[src/rtl/timer_counter_8bit_pkg.sv]
// Shared constants and types for the 8-bit APB timer/counter.
// Latency: n/a (declarations only).
// Backpressure: n/a.
// Contents: bus widths, register addresses, TCR/TSR bit positions, address helper.
package timer_counter_8bit_pkg;

  localparam int DATA_WIDTH = 8;
  localparam int ADDR_WIDTH = 3;

  typedef logic [DATA_WIDTH-1:0] data_t;
  typedef logic [ADDR_WIDTH-1:0] addr_t;

  localparam addr_t ADDR_TDR  = 3'b010;
  localparam addr_t ADDR_TCR  = 3'b011;
  localparam addr_t ADDR_TCNT = 3'b100;
  localparam addr_t ADDR_TSR  = 3'b101;

  // TCR bit positions
  localparam int TCR_LOAD_BIT = 7;
  localparam int TCR_DIR_BIT  = 5;
  localparam int TCR_EN_BIT   = 4;
  localparam int TCR_CKS_MSB  = 1;
  localparam int TCR_CKS_LSB  = 0;

  // TSR bit positions
  localparam int TSR_OVF_BIT = 0;
  localparam int TSR_UDF_BIT = 1;

  // Writable TCR bits; reserved bits [6] and [3:2] always store 0.
  localparam data_t TCR_WR_MASK = data_t'((1 << TCR_LOAD_BIT) | (1 << TCR_DIR_BIT) |
                                          (1 << TCR_EN_BIT) | (1 << TCR_CKS_MSB) |
                                          (1 << TCR_CKS_LSB));

  function automatic logic addr_mapped(addr_t a);
    return (a == ADDR_TDR) || (a == ADDR_TCR) || (a == ADDR_TCNT) || (a == ADDR_TSR);
  endfunction

endpackage

[src/rtl/timer_counter_8bit_if.sv]
// APB-style register bus bundle for the timer/counter.
// Latency: n/a (wires only).
// Backpressure: none; slave completes every access phase with pready.
// master drives psel/penable/pwrite/paddr/pwdata; slave returns prdata/pready/pslverr.
interface timer_counter_8bit_if;
  import timer_counter_8bit_pkg::*;

  logic  psel;
  logic  penable;
  logic  pwrite;
  addr_t paddr;
  data_t pwdata;
  data_t prdata;
  logic  pready;
  logic  pslverr;

  modport master (
    output psel, penable, pwrite, paddr, pwdata,
    input  prdata, pready, pslverr
  );

  modport slave (
    input  psel, penable, pwrite, paddr, pwdata,
    output prdata, pready, pslverr
  );

endinterface

[src/rtl/timer_counter_8bit_prescaler.sv]
// Free-running 4-bit prescaler producing a one-cycle tick every 2^(cks+1) clocks.
// Latency: tick is combinational from the registered count.
// Backpressure: none; never stalls, cks changes do not reset the count.
// Ports: pclk, preset (async active-high), cks[1:0] divide select, tick out.
module prescaler
  import timer_counter_8bit_pkg::*;
(
  input  logic       pclk,
  input  logic       preset,
  input  logic [1:0] cks,
  output logic       tick
);

  logic [3:0] cnt_q;
  logic [3:0] cnt_d;
  logic [3:0] mask;

  always_comb begin
    cnt_d = cnt_q + 4'd1;
    // Low (cks+1) bits all ones marks the last cycle of each divide period.
    mask  = 4'((5'd2 << cks) - 5'd1);
    tick  = ((cnt_q & mask) == mask);
  end

  always_ff @(posedge pclk or posedge preset) begin
    if (preset) begin
      cnt_q <= '0;
    end else begin
      cnt_q <= cnt_d;
    end
  end

endmodule

[src/rtl/timer_counter_8bit.sv]
// 8-bit up/down timer with reload, sticky wrap flags and an APB register port.
// Latency: zero-wait-state bus (pready = psel & penable); writes land on the access edge.
// Backpressure: none; optional macro TMR_SLVERR_EN flags unmapped/TCNT-write accesses via pslverr.
// Ports: pclk, preset (async active-high), apb (slave modport), TMR_OVF, TMR_UDF.
module timer_counter_8bit
  import timer_counter_8bit_pkg::*;
(
  input  logic                 pclk,
  input  logic                 preset,
  timer_counter_8bit_if.slave  apb,
  output logic                 TMR_OVF,
  output logic                 TMR_UDF
);

  data_t tdr_q, tdr_d;
  data_t tcr_q, tcr_d;
  data_t tcnt_q, tcnt_d;
  logic  ovf_q, ovf_d;
  logic  udf_q, udf_d;

  logic  tick;
  logic  access;
  logic  wr_en;
  logic  ovf_set;
  logic  udf_set;

  prescaler u_prescaler (
    .pclk   (pclk),
    .preset (preset),
    .cks    (tcr_q[TCR_CKS_MSB:TCR_CKS_LSB]),
    .tick   (tick)
  );

  assign access     = apb.psel & apb.penable;
  assign apb.pready = access;

`ifdef TMR_SLVERR_EN
  logic bad_access;
  assign bad_access  = !addr_mapped(apb.paddr) || (apb.pwrite && (apb.paddr == ADDR_TCNT));
  assign apb.pslverr = access & bad_access;
`else
  assign apb.pslverr = 1'b0;
`endif

  // An erroring access never commits.
  assign wr_en = access & apb.pwrite & ~apb.pslverr;

  always_comb begin
    tdr_d   = tdr_q;
    tcr_d   = tcr_q;
    tcnt_d  = tcnt_q;
    ovf_d   = ovf_q;
    udf_d   = udf_q;
    ovf_set = 1'b0;
    udf_set = 1'b0;

    // LOAD wins over counting; counting uses register values before this edge's write.
    if (tcr_q[TCR_LOAD_BIT]) begin
      tcnt_d = tdr_q;
    end else if (tcr_q[TCR_EN_BIT] && tick) begin
      if (tcr_q[TCR_DIR_BIT]) begin
        tcnt_d  = tcnt_q - 8'd1;
        udf_set = (tcnt_q == 8'h00);
      end else begin
        tcnt_d  = tcnt_q + 8'd1;
        ovf_set = (tcnt_q == 8'hFF);
      end
    end

    if (wr_en) begin
      case (apb.paddr)
        ADDR_TDR: tdr_d = apb.pwdata;
        ADDR_TCR: tcr_d = apb.pwdata & TCR_WR_MASK;
        ADDR_TSR: begin
          if (apb.pwdata[TSR_OVF_BIT]) ovf_d = 1'b0;
          if (apb.pwdata[TSR_UDF_BIT]) udf_d = 1'b0;
        end
        default: ;
      endcase
    end

    // A wrap on the same edge as a W1C keeps the flag set.
    if (ovf_set) ovf_d = 1'b1;
    if (udf_set) udf_d = 1'b1;
  end

  always_ff @(posedge pclk or posedge preset) begin
    if (preset) begin
      tdr_q  <= '0;
      tcr_q  <= '0;
      tcnt_q <= '0;
      ovf_q  <= 1'b0;
      udf_q  <= 1'b0;
    end else begin
      tdr_q  <= tdr_d;
      tcr_q  <= tcr_d;
      tcnt_q <= tcnt_d;
      ovf_q  <= ovf_d;
      udf_q  <= udf_d;
    end
  end

  always_comb begin
    apb.prdata = '0;
    if (apb.psel && !apb.pwrite) begin
      case (apb.paddr)
        ADDR_TDR:  apb.prdata = tdr_q;
        ADDR_TCR:  apb.prdata = tcr_q;
        ADDR_TCNT: apb.prdata = tcnt_q;
        ADDR_TSR:  apb.prdata = {6'b0, udf_q, ovf_q};
        default:   apb.prdata = '0;
      endcase
    end
  end

  assign TMR_OVF = ovf_q;
  assign TMR_UDF = udf_q;

endmodule

[src/flat_wrapper.sv]
// flat-port wrapper written by rule: the top's interface ports become plain ports
module timer_counter_8bit_flat import timer_counter_8bit_pkg::*;
  (pclk, preset, TMR_OVF, TMR_UDF, apb_psel, apb_penable, apb_pwrite, apb_paddr, apb_pwdata, apb_prdata, apb_pready, apb_pslverr);
  timer_counter_8bit_if apb_i ();
  input  logic pclk;
  input  logic preset;
  output logic TMR_OVF;
  output logic TMR_UDF;
  input wire logic [$bits(apb_i.psel)-1:0] apb_psel;
  input wire logic [$bits(apb_i.penable)-1:0] apb_penable;
  input wire logic [$bits(apb_i.pwrite)-1:0] apb_pwrite;
  input wire logic [$bits(apb_i.paddr)-1:0] apb_paddr;
  input wire logic [$bits(apb_i.pwdata)-1:0] apb_pwdata;
  output wire logic [$bits(apb_i.prdata)-1:0] apb_prdata;
  output wire logic [$bits(apb_i.pready)-1:0] apb_pready;
  output wire logic [$bits(apb_i.pslverr)-1:0] apb_pslverr;
  assign apb_i.psel = apb_psel;
  assign apb_i.penable = apb_penable;
  assign apb_i.pwrite = apb_pwrite;
  assign apb_i.paddr = apb_paddr;
  assign apb_i.pwdata = apb_pwdata;
  assign apb_prdata = apb_i.prdata;
  assign apb_pready = apb_i.pready;
  assign apb_pslverr = apb_i.pslverr;
  timer_counter_8bit u_core (.pclk(pclk), .preset(preset), .apb(apb_i), .TMR_OVF(TMR_OVF), .TMR_UDF(TMR_UDF));
endmodule
[config.mk]
export PLATFORM = ihp-sg13g2
export DESIGN_NAME = timer_counter_8bit_flat
export DESIGN_NICKNAME = d
export VERILOG_FILES = /design/src/rtl/timer_counter_8bit_pkg.sv /design/src/rtl/timer_counter_8bit_if.sv /design/src/rtl/timer_counter_8bit_prescaler.sv /design/src/rtl/timer_counter_8bit.sv /design/src/flat_wrapper.sv
export SDC_FILE = /design/constraint.sdc
export NUM_CORES = 1
export LEC_CHECK = 0
export ABC_AREA = 1
export BUFFER_PORTS_ARGS = -buffer_cell sg13g2_buf_2
export CAP_MARGIN = 20
export CORE_MARGIN = 20
export CORE_UTILIZATION = 49
export CTS_CLUSTER_DIAMETER = 100
export CTS_CLUSTER_SIZE = 7
export DETAILED_ROUTE_END_ITERATION = 8
export PLACE_DENSITY = 0.72
export REMOVE_ABC_BUFFERS = 1
export SETUP_SLACK_MARGIN = 0.3
export SYNTH_ARGS = -nofsm -noshare
export SYNTH_HDL_FRONTEND = slang
export SYNTH_SLANG_ARGS = --single-unit
[constraint.sdc]
create_clock -name pclk -period 1.67 [get_ports pclk]
set_input_delay 0.167 -clock pclk [delete_from_list [all_inputs] [get_ports pclk]]
set_output_delay 0.167 -clock pclk [all_outputs]
set_load 0.05 [all_outputs]
[ihp-sg13g2_excerpts/config.mk]
# Some lines of ihp-sg13g2/config.mk
# The design's config.mk overrides what is set with ?=.
export DONT_USE_CELLS += \
sg13g2_lgcp_1 \
sg13g2_sighold \
sg13g2_slgcp_1 \
sg13g2_dfrbp_2
export CORE_MARGIN ?= 17.5
export PLACE_DENSITY ?= 0.65
export MIN_ROUTING_LAYER    ?= Metal2
export MAX_ROUTING_LAYER    ?= Metal5
[ihp-sg13g2_excerpts/tech.lef]
# Some lines of ihp-sg13g2/lef/sg13g2_tech.lef
LAYER Metal2
  TYPE ROUTING ;
  DIRECTION VERTICAL ;
  PITCH 0.48 ;
  WIDTH 0.20 ;
END Metal2
LAYER Metal3
  TYPE ROUTING ;
  DIRECTION HORIZONTAL ;
  PITCH 0.42 ;
  WIDTH 0.20 ;
END Metal3
LAYER Metal4
  TYPE ROUTING ;
  DIRECTION VERTICAL ;
  PITCH 0.48 ;
  WIDTH 0.20 ;
END Metal4
LAYER Metal5
  TYPE ROUTING ;
  DIRECTION HORIZONTAL ;
  PITCH 0.42 ;
  WIDTH 0.20 ;
END Metal5
# Some lines of ihp-sg13g2/lef/sg13g2_stdcell.lef
SITE CoreSite
  CLASS CORE ;
  SIZE 0.48 BY 3.78 ;
END CoreSite
[ihp-sg13g2_excerpts/setRC.tcl]
# Some lines of ihp-sg13g2/setRC.tcl
# kohm/um and pF/um, for estimates until the routed wires are extracted.
set_layer_rc -layer Metal2 -resistance 2.53519E-03 -capacitance 1.69121E-04
set_layer_rc -layer Metal3 -resistance 1.54329E-03 -capacitance 1.82832E-04
set_layer_rc -layer Metal4 -resistance 6.31424E-04 -capacitance 1.66454E-04
set_layer_rc -layer Metal5 -resistance 6.84051E-04 -capacitance 8.57431E-05
set_wire_rc -signal -resistance 2.07259E-03 -capacitance 1.73072E-04
set_wire_rc -clock -resistance 2.48603E-03 -capacitance 1.44812E-04
[ihp-sg13g2_excerpts/cells.lib]
/* Parts of the Liberty data used for synthesis and timing (excerpt, values as in the source).
   Cells: for some kinds of gate, the type with the most total area after synthesis (run 1). It also
   covers part of the worst setup path after layout (run 1). Some of that path's arcs have their
   delay table, with only the index points near the path's slews and loads. Of an arc's conditions,
   only those that set its delay on the path are kept. Further tables are examples, with their first
   few index points only. Everything else is left out. */
/* ihp-sg13g2/lib/sg13g2_stdcell_typ_1p20V_25C.lib */
library (sg13g2_stdcell_typ_1p20V_25C) {
  delay_model : table_lookup;
  capacitive_load_unit (1,pf);
  leakage_power_unit : "1pW";
  time_unit : "1ns";
  voltage_unit : "1V";
  input_threshold_pct_fall : 50;
  input_threshold_pct_rise : 50;
  nom_temperature : 25;
  nom_voltage : 1.2;
  output_threshold_pct_fall : 50;
  output_threshold_pct_rise : 50;
  slew_lower_threshold_pct_fall : 20;
  slew_lower_threshold_pct_rise : 20;
  slew_upper_threshold_pct_fall : 80;
  slew_upper_threshold_pct_rise : 80;
  operating_conditions (sg13g2_stdcell_typ_1p20V_25C) {
    process : 1;
    temperature : 25;
    voltage : 1.2;
  }
  lu_table_template (TIMING_DELAY_7x7ds1) {
    variable_1 : input_net_transition;
    variable_2 : total_output_net_capacitance;
  }
  power_lut_template (passive_POWER_7x1ds1) {
    variable_1 : input_transition_time;
  }
  cell (sg13g2_a22oi_1) {
    area : 10.8486;
    cell_leakage_power : 138.865;
    pin (Y) {
      direction : "output";
      function : "!((A1*A2)+(B1*B2))";
      timing () {
        related_pin : "A1";
        timing_sense : negative_unate;
        timing_type : combinational;
        when : "(A2 * B1)";
        cell_fall (TIMING_DELAY_7x7ds1) {
          index_1 ("0.0966, 0.174");
          index_2 ("0.001, 0.0234");
          values ( \
            "0.0760862, 0.181709", \
            "0.0964667, 0.219119" \
          );
        }
      }
    }
    pin (A1) {
      direction : "input";
      capacitance : 0.00310361;
    }
    pin (A2) {
      direction : "input";
      capacitance : 0.00309569;
    }
    pin (B1) {
      direction : "input";
      capacitance : 0.00303787;
    }
    pin (B2) {
      direction : "input";
      capacitance : 0.00301539;
    }
  }
  cell (sg13g2_buf_2) {
    area : 9.072;
    pin (X) {
      direction : "output";
      function : "A";
      timing () {
        related_pin : "A";
        timing_sense : positive_unate;
        timing_type : combinational;
        cell_rise (TIMING_DELAY_7x7ds1) {
          index_1 ("0.0186, 0.0966, 0.174");
          index_2 ("0.001, 0.0468, 0.078, 0.1296");
          values ( \
            "0.0560683, 0.126202, 0.169967, 0.241918", \
            "0.0935084, 0.164723, 0.20844, 0.280341", \
            "0.117733, 0.190429, 0.234213, 0.306203" \
          );
        }
      }
    }
    pin (A) {
      direction : "input";
      capacitance : 0.00261926;
    }
  }
  cell (sg13g2_dfrbpq_1) {
    area : 48.9888;
    cell_leakage_power : 510.516;
    pin (Q) {
      direction : "output";
      function : "IQ";
    }
    pin (CLK) {
      direction : "input";
      capacitance : 0.00276968;
      internal_power () {
        rise_power (passive_POWER_7x1ds1) {
          index_1 ("0.0186, 0.0966, 0.174");
          values ( \
            "0.0110468, 0.0106605, 0.0106869" \
          );
        }
      }
    }
    pin (D) {
      direction : "input";
      capacitance : 0.00141962;
    }
    pin (RESET_B) {
      direction : "input";
      capacitance : 0.00508666;
    }
    ff (IQ,IQN) {
      clear : "RESET_B'";
      clocked_on : "CLK";
      next_state : "D";
    }
  }
  cell (sg13g2_inv_2) {
    area : 7.2576;
    pin (Y) {
      direction : "output";
      function : "!(A)";
      timing () {
        related_pin : "A";
        timing_sense : negative_unate;
        timing_type : combinational;
        cell_rise (TIMING_DELAY_7x7ds1) {
          index_1 ("0.0186, 0.0966");
          index_2 ("0.001, 0.0468");
          values ( \
            "0.0178818, 0.0843021", \
            "0.0336635, 0.126716" \
          );
        }
      }
    }
    pin (A) {
      direction : "input";
      capacitance : 0.00567488;
    }
  }
  cell (sg13g2_nand2_1) {
    area : 7.2576;
    cell_leakage_power : 81.2456;
    pin (Y) {
      direction : "output";
      function : "!(A*B)";
      timing () {
        related_pin : "A";
        timing_sense : negative_unate;
        timing_type : combinational;
        cell_fall (TIMING_DELAY_7x7ds1) {
          index_1 ("0.0186, 0.0966, 0.174");
          index_2 ("0.001, 0.0234, 0.039");
          values ( \
            "0.0301493, 0.124142, 0.187883", \
            "0.0529312, 0.165599, 0.230177", \
            "0.0657727, 0.201198, 0.27019" \
          );
        }
      }
    }
    pin (A) {
      direction : "input";
      capacitance : 0.00288593;
    }
    pin (B) {
      direction : "input";
      capacitance : 0.00297812;
    }
  }
  cell (sg13g2_nor2b_1) {
    area : 9.072;
    pin (Y) {
      direction : "output";
      function : "!(A+!B_N)";
      timing () {
        related_pin : "B_N";
        timing_sense : positive_unate;
        timing_type : combinational;
        cell_rise (TIMING_DELAY_7x7ds1) {
          index_1 ("0.0186, 0.0966, 0.174");
          index_2 ("0.001, 0.0234, 0.039");
          values ( \
            "0.0718906, 0.203199, 0.292994", \
            "0.105429, 0.236985, 0.327056", \
            "0.126989, 0.258726, 0.348764" \
          );
        }
      }
    }
    pin (A) {
      direction : "input";
      capacitance : 0.00292348;
    }
    pin (B_N) {
      direction : "input";
      capacitance : 0.00226593;
    }
  }
  cell (sg13g2_o21ai_1) {
    area : 9.072;
    cell_leakage_power : 126.64;
    pin (Y) {
      direction : "output";
      function : "!((A1+A2)*B1)";
    }
    pin (A1) {
      direction : "input";
      capacitance : 0.00337155;
    }
    pin (A2) {
      direction : "input";
      capacitance : 0.0033406;
    }
    pin (B1) {
      direction : "input";
      capacitance : 0.00320963;
    }
  }
}
== Word level (Yosys, flattened, before mapping) ==
Index checks and enable logic that the tools add are counted.
Cells by class
  bitwise operators: 3
  muxes and demuxes: 19
  shift-type cells: 1
  add/subtract/negate cells: 4
  eq/ne operators: 6
  reduce and logical (&&, ||, !) cells: 15
Operator list (count)
  $mux W8: 4
  $pmux W8 S4: 1
  $mux W1: 14
  $reduce_bool A2 Y1: 7
  $add A8 B1 Y8 const B: 1
  $eq A8 B8 Y1 const B: 1
  $logic_not A8 Y1: 1
  $sub A8 B1 Y8 const B: 1
  $eq A3 B2 Y1 const B: 2
  $eq A3 B3 Y1 const B: 2
  $reduce_and A3 Y1: 2
  $add A4 B1 Y4 const B: 1
  $and A4 B4 Y4: 1
  $eq A4 B4 Y1: 1
  $reduce_and A2 Y1: 2
  $shl A2 B2 Y4 const A: 1
  $sub A4 B1 Y4 const B: 1
  $and A1 B1 Y1: 2
  $logic_and A1 B1 Y1: 2
  $logic_not A1 Y1: 1
Word-level totals
  logic and storage cells: 54
  register bits: 27
  output and inout port bits: 12
  input port bits: 16

== Logic depth before layout (Yosys ltp) ==
Gate-level depths: netlist (run 1).
  depth in word-level cells: 9
  mapped depth: 11
  depth with buffers taken out: 10

== Modules after synthesis ==
From an unflattened synthesis (run 1), not the netlist that was laid out.
Unflattened totals
  cells, all modules: 199
  area, all modules: 2900.6 um^2
By module, submodules not included
  timer_counter_8bit: seq. area each 1126.7 um^2, cells an instance 181, times used 1, area an instance 2574.0 um^2
  prescaler: seq. area each 196.0 um^2, cells an instance 18, times used 1, area an instance 326.6 um^2

== Least setup slack after synthesis (run 1) ==
Ideal clock, no wire load.
  kind: register to register
  start point: reg u_core.tcr_q[5]
  end point: reg u_core.tcnt_q[7]
  clock period less this slack: 1.001 ns
  data arrival time: 0.881 ns
  setup time: 0.120 ns
  buffers on the path: 1
  path slack: 0.669 ns
  stages on the path, launching flop included: 11
  cell sequence: dfrbpq_1 -> buf_16 -> xor2_1 -> nand2_2 -> nor3_2 -> nand2_1 -> nand2b_2 -> nand2_1 -> nand2b_2 -> nand3_1 -> nand2_1
Between the ends
  cells in the longest elaborated chain, start to end: 3
RTL lines
  start, declared: RTL line timer_counter_8bit.sv:16  | data_t tcr_q, tcr_d;
  start signal, assigned: RTL line timer_counter_8bit.sv:96  | tcr_q <= tcr_d;
  $mux W8: RTL line timer_counter_8bit.sv:61  | if (tcr_q[TCR_DIR_BIT]) begin
  $mux W8: RTL line timer_counter_8bit.sv:60  | end else if (tcr_q[TCR_EN_BIT] && tick) begin
  $mux W8: RTL line timer_counter_8bit.sv:58  | if (tcr_q[TCR_LOAD_BIT]) begin
  end signal, assigned: RTL line timer_counter_8bit.sv:97  | tcnt_q <= tcnt_d;
  end, declared: RTL line timer_counter_8bit.sv:17  | data_t tcnt_q, tcnt_d;
No other way between the ends. The select of a mux whose other input is x is not followed.
A chain may end at the register's enable or synchronous reset.

== Worst setup path in the final report (run 1) ==
  start point: in apb_paddr[1]
  end point: out apb_prdata[4]
Between the ends
  cells in the longest elaborated chain, start to end: 3
  elaborated cells between the ends (all ways): 6
  those cells by class: eq/ne: 4; mux: 2
RTL lines
  start, declared: RTL line flat_wrapper.sv:12  | input wire logic [$bits(apb_i.paddr)-1:0] apb_paddr;
  $eq A3 B3 Y1 / $eq A3 B2 Y1 (equally long branches): RTL line timer_counter_8bit.sv:106  | case (apb.paddr)
  $pmux W8 S4 *: RTL line timer_counter_8bit.sv:106
  $mux W8 *: RTL line timer_counter_8bit.sv:105  | if (apb.psel && !apb.pwrite) begin
  end, declared: RTL line flat_wrapper.sv:14  | output wire logic [$bits(apb_i.prdata)-1:0] apb_prdata;
Mark *: on every way between the ends. The rest lies on a longest branch, timed or not.

== The excerpt's cells in the synthesized netlist (run 1) ==
Instances and area
  dfrbpq_1: count 27, total area 1322.7 um^2
  nand2_1: count 42, total area 304.8 um^2
  o21ai_1: count 19, total area 172.4 um^2
  a22oi_1: count 14, total area 151.9 um^2
  nor2b_1: count 4, total area 36.3 um^2
  buf_2: count 1, total area 9.1 um^2
  inv_2: count 1, total area 7.3 um^2
  other types (23): count 88, total area 912.6 um^2
  total: count 196, total area 2917.0 um^2

== Cell delays on the worst setup path of the routed design (run 1) ==
Extracted parasitics: loads include the wires, and delays are computed at the effective capacitance, not at the whole load.
Start of the path
  kind: input to output
  arrival at the input port: 0.1670 ns
Arcs
  buf_2: arc A to X, edges rise to rise, input wire delay 0.0001 ns, input slew 0.0001 ns, fanout 3, output load 0.0139 pF, cell delay 0.0668 ns, arrival at the output 0.2339 ns
  nor2b_1: arc B_N to Y, edges rise to rise, input wire delay 0.0001 ns, input slew 0.0380 ns, fanout 2, output load 0.0079 pF, cell delay 0.1209 ns, arrival at the output 0.3549 ns
  nand2_1: arc A to Y, edges rise to fall, input wire delay 0.0001 ns, input slew 0.0813 ns, fanout 1, output load 0.0060 pF, cell delay 0.0727 ns, arrival at the output 0.4276 ns
  inv_2: arc A to Y, edges fall to rise, input wire delay 0.0000 ns, input slew 0.0546 ns, fanout 2, output load 0.0071 pF, cell delay 0.0357 ns, arrival at the output 0.4633 ns
  buf_1: arc A to X, edges rise to rise, input wire delay 0.0000 ns, input slew 0.0278 ns, fanout 8, output load 0.0402 pF, cell delay 0.1659 ns, arrival at the output 0.6293 ns
  a22oi_1: arc A1 to Y, edges rise to fall, input wire delay 0.0007 ns, input slew 0.1690 ns, fanout 1, output load 0.0043 pF, cell delay 0.1129 ns, arrival at the output 0.7430 ns
  a21oi_1: arc A1 to Y, edges fall to rise, input wire delay 0.0000 ns, input slew 0.0758 ns, fanout 1, output load 0.0066 pF, cell delay 0.1000 ns, arrival at the output 0.8430 ns
  buf_2: arc A to X, edges rise to rise, input wire delay 0.0001 ns, input slew 0.1110 ns, fanout 1, output load 0.0549 pF, cell delay 0.1803 ns, arrival at the output 1.0234 ns
End of the path
  data arrival time: 1.0242 ns
  data required time: 1.5030 ns
  path slack: 0.4788 ns

==> summary.txt, run 1 <==
Detailed routing
  • Total number of vias: 1427
  • DR top layer: Metal4
  • DRC viols: 0
  • Drt pass-1 iters: 4
  • Routed Metal4 length: 131 um
  • Wire per inst: 24.9 um
  • Drt initial violations: 155
  • Sum of routed wire segments on Metal2: 3400 um
  • Routed wire length: 5740 um
  • DRT antenna net count: 0
  • Detail Route Metal3 WL: 2210 um
  • Post-DR vias/cell: 6.18

Timing
  • Final Hold Vio Count: 0
  • Maximum clock frequency: 839 MHz
  • Final period util: 71.3%
  • Worst-Margin Slew: 0.346 ns
  • Pins over their fanout limit: 0
  • Max Slew Vio Count: 0
  • TNS Setup: 0 ns
  • Endpoints failing setup: 0
  • Final min period: 1.19 ns
  • Slew margin rel.: 86.2%
  • Clock Skews: 0.00582 ns
  • RSZ-0062 raised after global routing: no

Worst setup path
  • Beginning of the critical path: apb_paddr[1]
  • Worst path most repeated cell: buf_2
  • Worst endpoint data arrival time: 1.02 ns
  • Critical Path Sink Type: primary output
  • CP max stage delay: 0.18 ns
  • Crit Path Max Fanout: 8
  • Critical register-to-register path startpoint: u_core.tcr_q[5]
  • Worst-path cell chain: buf_2 -> nor2b_1 -> nand2_1 -> inv_2 -> buf_1 -> a22oi_1 -> a21oi_1 -> buf_2
  • Crit path buffers/inverters: 4
  • Delay-heaviest family, CP: buffers and inverters
  • Startpoint Class: input port
  • Critical path class: in -> out
  • CP max-delay cell: buf_2
  • Required time worst endpoint: 1.50 ns

Pwr
  • Worst vdd ir: 5280 uV
  • Static leakage: 158 nW
  • P per Cell Area: 622 nW/um2

Job
  • Max cap viols: 0

Floorplan
  • N_taps: 0
  • Initial Utilization: 52.9%
  • Die Wd: 117 um
  • Die ar.: 13700 um2
  • Die H: 117 um
  • Core area: 5520 um2
  • Row Count: 19
  • I/O Pins: 28

GRT
  • Antenna violations before repair: 0
  • First-pass GRT wire length: 9200 um
  • Vias in the first global route: 1434
  • Global route overflow: 0
  • Largest net degree at the start of global routing: 9
  • GRT Util Overall: 5.88%

Synthesis
  • Synthesized cell area: 2920 um2
  • Mapped Cells: 196
  • Sequential area share after synthesis: 45.3%
  • Synth Area per Inst: 14.9 um2
  • Ys Warns: 1
  • Yosys cell types: 30
  • Synth Register Bits: 27
  • Top FF cell, synth: dfrbpq_1

Finish
  • Share of layout cells above drive strength 1: 18.6%
  • Layout Nets: 248
  • Diodes inserted: 0
  • FILL cells: 312
  • Post-route insts no fill: 231
  • P&R area growth vs syn: 9.64%

Clock network
  • Hold Buf Count CTS: 0
  • Worst-path clk slew: 0.04 ns
  • CTS Sinks: 27
  • CTS tree: built
  • Total CTS buffers: 5
  • Worst skew pair latency: 0.19 ns
  • H-tree lvl count: 2
  • CTS root buf: buf_4
  • Deepest clock path buffer count: 2

Worst hold path
  • Min-delay src: apb_pwdata[2]
  • Worst min-delay path class: in -> reg

Placement
  • PortBufs: 26
  • Placer Congestion: 0.473
  • HPWL after DPL: 4620 um
  • Dpl cells: 225

Run status
  • Run status: completed
## flip-flops by register name, summed over array words and instances (netlist names)
signal / flops
u_core.TMR_OVF: 1
u_core.TMR_UDF: 1
u_core.tcnt_q: 8
u_core.tcr_q: 5
u_core.tdr_q: 8
u_core.u_prescaler.cnt_q: 4
## logic make-up (layout without fill, tap and decap cells)
logic type      Yosys count  count (layout)  synth area share, %
mux                       3               3                 1.87
other cells               1               1                0.249
compound gates           42              42                 13.9
flops                    27              27                 45.3
simple gates             89              89                 26.2
xor+xnor                 11              11                 5.47
buf+inv                  23              58                 6.90
## worst register-to-register path, delay by kind of cell, from the launching register on
family | cells | stage delay (ns)
xor+xnor | 1 | 0.16
flops | 1 | 0.23
buf+inv | 1 | 0.13
simple gates | 8 | 0.54
## routing by layer
metal	track usage, %	up-vias
Metal1	-	751
Metal2	16.2	655
Metal3	8.25	21
Metal4	0.103	0
Metal5	0	-
## synthesized netlist by cell type, types with 3 or more instances
| library cell | instances | share of area (%) |
|---|---|---|
| inv_1 | 16 | 3.0 |
| nor3_1 | 3 | 0.93 |
| nor2_1 | 8 | 2.0 |
| xnor2_1 | 5 | 2.5 |
| nand2_1 | 42 | 10 |
| nand3_1 | 12 | 3.7 |
| nand2_2 | 3 | 1.1 |
| o21ai_1 | 19 | 5.9 |
| dfrbpq_1 | 27 | 45 |
| nor2b_1 | 4 | 1.2 |
| mux2_1 | 3 | 1.9 |
| and2_1 | 3 | 0.93 |
| xor2_1 | 6 | 3.0 |
| a22oi_1 | 14 | 5.2 |
| a21oi_1 | 9 | 2.8 |
| nand2b_1 | 3 | 0.93 |
## cell usage in the layout (no fill, tap or decap)
cell type   n
nor2_1      8
inv_2       1
nor2b_2     1
nand2_1    42
xor2_1      6
nor4_1      1
dfrbpq_1   26
a22oi_1    14
nor2b_1     4
nand3_1    12
nand3b_1    2
a21oi_1     9
buf_2      26
nand2_2     3
nor3_2      2
nand2b_1    3
tielo       1
buf_1       8
nor2_2      1
o21ai_1    19
xnor2_1     5
nor3_1      3
dfrbpq_2    1
and2_1      3
nand4_1     2
mux2_1      3
buf_4       6
nand2b_2    2
inv_1      17
## path summary, 6_finish.rpt
path | slack [ns] | cells after the start | endpoint
worst max register to register | 0.48 | 10 | u_core.tcnt_q[7]
worst min register to register | 0.28 | 1 | u_core.u_prescaler.cnt_q[3]
min in group asynchronous | 0.33 | 2 | u_core.tcr_q[5]
worst max-delay path | 0.48 | 8 | apb_prdata[4]
worst min-delay path | 0.17 | 2 | u_core.tdr_q[2]
max in group asynchronous | 1.03 | 3 | u_core.TMR_OVF
## stage by stage
stage / total power, W / hold slack [ns] / area (um2) / utilization [%] / setup slack (ns)
global placement: 0.00171 / 0.272 / 3110 / 56.4 / 0.496
CTS: 0.00198 / 0.161 / 3190 / 57.8 / 0.350
detailed placement: 0.00174 / 0.270 / 3110 / 56.4 / 0.377
global route: 0.00209 / 0.155 / 3200 / 58.0 / 0.352
finish: 0.00199 / 0.167 / 3200 / 58.0 / 0.479
floorplan: 0.00158 / 0.257 / 2810 / - / 0.536
## report_power, final
part	internal (W)	switching, W
clock network	0.000113	0.000135
logic	0.000231	0.000286
registers	0.00108	0.000145
total	0.00142	0.000565
## timing repair
item,4_1_cts,5_1_grt
endpoints found under the setup margin,0,4
resized for setup,0,3
setup buffers,0,0
## layout make-up
class	instances	area, um2	share of cell area [%]
clock buffers	5	72.6	2.27
tie cells	1	7.26	0.227
multi-input cells	145	1390	43.3
inverters	17	94.3	2.95
repair buffers	35	308	9.64
flip-flops and latches	27	1320	41.4
clock inverters	1	5.44	0.170
Power figures use the tool's default switching activity.
==> run 2: changes to the inputs <==
Settings changed: ABC_AREA 1 to 0, PLACE_DENSITY 0.72 to 0.75.
Clock period 1.67 ns to 1.05 ns, I/O delays scaled along.
==> summary.txt, run 2 <==
Worst setup path
  • Crit Path Max Fanout: 5
  • Worst endpoint data arrival time: 1.11 ns
  • Reg-to-reg slack, setup: 0.03 ns
  • Register-to-Register Path Depth: 5
  • Critical path class: reg -> reg
  • Startpoint Class: flop
  • Required time worst endpoint: 1.13 ns
  • Critical R2R Capture: u_core.tcnt_q[5]
  • Beginning of the critical path: u_core.tcr_q[5]
  • Critical register-to-register path startpoint: u_core.tcr_q[5]
  • Critical Path Sink Type: flop
  • Worst setup path endpoint: u_core.tcnt_q[5]

Synthesis
  • Most frequent cell after synthesis: dfrbpq_1
  • Top FF cell, synth: dfrbpq_1
  • Most frequent cells after synthesis: 27 x dfrbpq_1, 16 x mux2_1, 14 x o21ai_1, 13 x nand2_1, 9 x a221oi_1
  • Synth Area per Inst: 17.7 um2
  • Yosys cell types: 29
  • Largest area contributor in the netlist: dfrbpq_1
  • Synth top area share: 46.3%
  • Mapped Cells: 162
  • Synthesized cell area: 2860 um2
  • Sequential area share after synthesis: 46.3%
  • Synth Register Bits: 27
  • Synth area leaders: dfrbpq_1 46%, mux2_1 10%, a221oi_1 4.6%, o21ai_1 4.4%, xnor2_1 4.1%
  • Ys Warns: 1

Clock network
  • CTS root buf: buf_4
  • H-tree lvl count: 2
  • CTS tree: built
  • Worst skew pair latency: 0.20 ns
  • Total CTS buffers: 5
  • Deepest clock path buffer count: 2
  • Worst-path clk slew: 0.05 ns
  • CTS Sinks: 27

GRT
  • Metal2 Usage GRT: 17.3%
  • GRT busiest layer: Metal2
  • Vias in the first global route: 1445
  • First-pass GRT wire length: 9600 um
  • Grt Metal4 use: 0.174%
  • Global route overflow: 0
  • Largest net degree at the start of global routing: 9
  • GRT Util Overall: 6.36%
  • Antenna violations before repair: 0
  • GR Layer Usage Metal3: 9.06%

Timing
  • Maximum clock frequency: 976 MHz
  • Max Slew Vio Count: 0
  • Slew margin rel.: 91.6%
  • Pins over their fanout limit: 0
  • RSZ-0062 raised after global routing: yes
  • Clock Skews: 0.00363 ns
  • Final Hold Vio Count: 0
  • Final period util: 97.6%
  • Endpoints failing setup: 0
  • Final min period: 1.02 ns
  • Worst-Margin Slew: 0.210 ns

Floorplan
  • Initial Utilization: 52.5%
  • Die ar.: 13500 um2
  • Die H: 116 um
  • N_taps: 0
  • Core area: 5450 um2
  • Row Count: 19
  • I/O Pins: 28
  • Die Wd: 116 um

Finish
  • Share of layout cells above drive strength 1: 36.4%
  • Fin area: 3780 um2
  • Top flop regs: u_core.tcnt_q: 8 flops, u_core.tdr_q: 8 flops, u_core.tcr_q: 5 flops
  • Post-route insts no fill: 228
  • Post-layout util: 69.5%
  • Layout Nets: 245
  • Most frequent cells in the layout: 28 x buf_1, 21 x buf_2, 18 x buf_8, 16 x mux2_1
  • Most common cell after layout, fill and taps aside: buf_1
  • FILL cells: 228
  • P&R area growth vs syn: 32.3%
  • Diodes inserted: 0

Placement
  • Dpl cells: 203
  • PortBufs: 26
  • HPWL after DPL: 4220 um
  • DP Area: 3150 um2
  • Placer Congestion: 0.515

Pwr
  • P per Cell Area: 886 nW/um2
  • Worst vdd ir: 7490 uV
  • Static leakage: 140 nW
  • Overall power: 0.00335 W

Detailed routing
  • Detail Route Metal3 WL: 2400 um
  • Routed wire length: 6380 um
  • Post-DR vias/cell: 6.69
  • DRT antenna net count: 0
  • Sum of routed wire segments on Metal2: 3420 um
  • DRC viols: 0
  • Drt initial violations: 138
  • Routed Metal4 length: 518 um
  • Drt pass-1 iters: 4
  • Wire per inst: 28.0 um
  • Total number of vias: 1525

Run status
  • Run status: completed

Worst hold path
  • Worst min-delay path class: in -> reg

Job
  • Max cap viols: 0
## run 2: cell count changes after synthesis, sizes merged, moves of 5 or more
cell    previous run  this run
nand2             45        13
mux2               3        16
inv               17         7
a221oi             0         9
nand3             12         5
a21oi              9         3
a22oi             14         8
o21ai             19        14
## run 2: logic make-up after synthesis
| family | Yosys count | synth area share, % |
|---|---|---|
| multiplexers | 16 | 10.2 |
| XOR/XNOR | 11 | 5.58 |
| other | 1 | 0.254 |
| AO/OA/AOI/OAI | 34 | 13.0 |
| AND/OR/NAND/NOR | 55 | 17.9 |
| buffers and inverters | 18 | 6.85 |
| flip-flops | 27 | 46.3 |
## run 2: worst min path at each step
stage	startpoint	cells after the start	end	slack, ns
floorplan	apb_pwdata[1]	2	u_core.tcr_q[1]	0.23
global placement	u_core.u_prescaler.cnt_q[3]	1	u_core.u_prescaler.cnt_q[3]	0.27
detailed placement	u_core.u_prescaler.cnt_q[3]	1	u_core.u_prescaler.cnt_q[3]	0.28
CTS	apb_pwdata[6]	2	u_core.tdr_q[6]	0.09
global route	apb_pwdata[0]	2	u_core.tdr_q[0]	0.08
finish	apb_pwdata[6]	2	u_core.tdr_q[6]	0.1
## run 2: report_power, final
part / switching (W) / total, W / internal, W
registers: 0.000175 / 0.00192 / 0.00174
clock network: 0.000217 / 0.000396 / 0.000179
logic: 0.000462 / 0.00104 / 0.000575
total: 0.000855 / 0.00335 / 0.00250
## run 2: per-layer routing
metal / vias to the layer above / part of all wire (%)
Metal1: 733 / -
Metal2: 696 / 54
Metal4: 3 / 8.1
Metal3: 93 / 38
Metal5: - / 0.64
## run 2: timing repair
item / CTS / global route
setup endpoints to repair: 30 / 31
setup buffers: 14 / 5
hold buffers: 0 / 0
gates resized for setup: 57 / 13
pin swaps: 27 / 22
## run 2: final cells by class
| cell class | instances | area (um2) | area share, % |
|---|---|---|---|
| Multi-Input combinational cell | 116 | 1400 | 37.1 |
| Sequential cell | 27 | 1350 | 35.6 |
| Timing Repair Buffer | 71 | 907 | 24.0 |
| Clock buffer | 5 | 72.6 | 1.92 |
| Inverter | 7 | 39.9 | 1.06 |
| Tie cell | 1 | 7.26 | 0.192 |
| Clock inverter | 1 | 5.44 | 0.144 |
## run 2: worst max-delay path: stages, from the launching register on
cell and delay (ns):
dfrbpq_2 0.22, nor2b_2 0.16, nand3_1 0.14, a221oi_1 0.20, xnor2_1 0.13, o21ai_1 0.07
## run 2: stage by stage
step / TNS, ns / hold slack [ns] / setup WS (ns)
finish: 0 / 0.0970 / 0.0250
detailed placement: -0.0668 / 0.276 / -0.0200
global route: -0.228 / 0.0825 / -0.0434
global placement: 0 / 0.274 / 0.0216
CTS: 0 / 0.0891 / 0.0381
floorplan: -0.331 / 0.229 / -0.0613
==> run 3: changes to the inputs <==
Settings changed: CORE_UTILIZATION 49 to 51, MAX_ROUTING_LAYER from default to Metal4, PLACE_DENSITY 0.75 to 0.77, REMOVE_ABC_BUFFERS 1 to default.
==> summary.txt, run 3 (synthesis gave the netlist of run 2 again) <==
Run status
  • Run status: finished with violations
  • Failing checks: setup timing

Floorplan
  • N_taps: 0
  • Die Wd: 115 um
  • Die ar.: 13200 um2
  • Core area: 5340 um2
  • Initial Utilization: 53.5%
  • I/O Pins: 28
  • Die H: 115 um
  • Row Count: 19

Timing
  • Pins over their fanout limit: 0
  • Maximum clock frequency: 888 MHz
  • Worst-Margin Slew: 0.217 ns
  • Final period util: 107%
  • Final Hold Vio Count: 0
  • RSZ-0062 raised after global routing: yes
  • Final min period: 1.13 ns
  • Slew margin rel.: 91.4%
  • Endpoints failing setup: 3
  • Min setup slack post-route: -0.0761 ns
  • Hold WS: 0.104 ns
  • Max Slew Vio Count: 0
  • Clock Skews: 0.00396 ns

Pwr
  • Sequential Power Share: 56.4%
  • P_int: 0.00250 W
  • Static leakage: 131 nW
  • Switch share: 26.1%
  • Switch Pwr: 0.000883 W
  • Worst vdd ir: 6920 uV
  • Power share of the combinational group: 31.2%
  • Clock share of power: 12.4%
  • P per Cell Area: 883 nW/um2

Finish
  • Layout Nets: 254
  • Post-route insts no fill: 239
  • Fin area: 3830 um2
  • Most common cell after layout, fill and taps aside: buf_1
  • Top flop regs: u_core.tcnt_q: 8 flops, u_core.tdr_q: 8 flops, u_core.tcr_q: 5 flops
  • Diodes inserted: 0
  • P&R area growth vs syn: 33.8%
  • Most frequent cells in the layout: 36 x buf_1, 30 x buf_2, 16 x mux2_1, 15 x dfrbpq_2
  • Share of layout cells above drive strength 1: 37.2%

Detailed routing
  • Drt pass-1 iters: 4
  • Routed wire length: 6720 um
  • Drt initial violations: 124
  • Total number of vias: 1574
  • DRC viols: 0
  • Post-DR vias/cell: 6.59
  • DRT antenna net count: 0
  • Wire per inst: 28.1 um

Clock network
  • Worst-path clk slew: 0.05 ns
  • Total CTS buffers: 5
  • H-tree lvl count: 2
  • CTS Sinks: 27
  • CTS root buf: buf_4
  • Hold Buf Count CTS: 0
  • CTS tree: built
  • Worst skew pair latency: 0.20 ns
  • Deepest clock path buffer count: 2

Worst setup path
  • Critical path class: reg -> reg
  • Delay-heaviest family, CP: compound AO/OA/AOI/OAI gates
  • Worst-path cell chain: and2_2 -> buf_1 -> nand2b_1 -> a221oi_1 -> xor2_1 -> mux2_1
  • CP max-delay cell: a221oi_1
  • Startpoint Class: flop
  • Critical Path Sink Type: flop
  • Crit path buffers/inverters: 1
  • Worst endpoint data arrival time: 1.21 ns
  • Required time worst endpoint: 1.13 ns
  • CP max stage delay: 0.23 ns
  • Crit Path Max Fanout: 6

GRT
  • First-pass GRT wire length: 10400 um
  • Vias in the first global route: 1574
  • Global route overflow: 0
  • Antenna violations before repair: 0
  • GRT Util Overall: 10.3%
  • Largest net degree at the start of global routing: 9

Worst hold path
  • Worst min-delay path class: in -> reg

Placement
  • Dpl cells: 200
  • HPWL after DPL: 4620 um
  • PortBufs: 26
  • DP Area: 3190 um2
  • Placer Congestion: 0.685

Synthesis
  • Post-Syn Nets: 178

Job
  • Max cap viols: 0
==> run 3: cell types whose count changed in the layout (fill, tap and decap cells not counted), sizes merged <==
cell,change
buf,+11
==> run 3: per-stage QoR <==
step                      worst slack, ns  utilization [%]  setup TNS (ns)  power (W)
after floorplan                    0.0776                -               0    0.00247
after global placement            -0.0228             59.6         -0.0228    0.00259
after detailed placement          -0.0384             59.6          -0.148    0.00263
after CTS                         0.00287             69.8               0    0.00326
after global routing               -0.101             71.6          -0.613    0.00352
final                             -0.0761             71.6          -0.120    0.00338
==> run 3: power groups by stage <==
stage                     sequential [W]  combinational, W  clock (W)
final                            0.00191           0.00105   0.000419
after global placement           0.00192          0.000674          0
after CTS                        0.00189          0.000935   0.000427
after detailed placement         0.00193          0.000700          0
after floorplan                  0.00189          0.000572          0
after global routing             0.00193           0.00112   0.000468
==> run 3: cell type report <==
class,count,area [um2]
Fill cell,222,1520
Multi-Input combinational cell,116,1400
Tie cell,1,7.26
Clock buffer,7,87.1
Inverter,7,41.7
Timing Repair Buffer,80,940
Clock inverter,1,5.44
Sequential cell,27,1350
==> run 3: final timing paths <==
kind / start / endpoint / slack (ns) / cells past startpoint
max: u_core.tcnt_q[0] / u_core.tcnt_q[2] / -0.08 / 6
min: apb_pwdata[7] / u_core.tdr_q[7] / 0.10 / 2
max reg2reg: u_core.tcnt_q[0] / u_core.tcnt_q[2] / -0.08 / 6
min reg2reg: u_core.u_prescaler.cnt_q[0] / u_core.u_prescaler.cnt_q[0] / 0.28 / 1
max in group asynchronous: preset / u_core.tdr_q[0] / 0.57 / 3
min in group asynchronous: preset / u_core.tdr_q[5] / 0.19 / 2
==> run 3: metal layers <==
| layer | vias to the layer above | wire length, um | track usage, % |
|---|---|---|---|
| Metal1 | 755 | - | - |
| Metal2 | 735 | 3490 | 19.8 |
| Metal3 | 84 | 2720 | 10.6 |
| Metal4 | 0 | 506 | 0.522 |
| Metal5 | - | 0 | - |
==> run 3: worst register-to-register path: cells and delay by family, from the launching register on <==
family,cells,stage delay [ns]
AOI/OAI and AO/OA,1,0.23
xor gates and xnor gates,1,0.15
buffers and inverters,1,0.09
DFF,1,0.21
muxes,1,0.10
and+or+nand+nor,2,0.23
==> run 3: timing repair <==
| item | in CTS | in global routing |
|---|---|---|
| setup buffers | 23 | 8 |
| endpoints found under the hold margin | 0 | 0 |
| pin swaps | 24 | 14 |
| endpoints found under the setup margin | 26 | 31 |
| resized for setup | 35 | 12 |
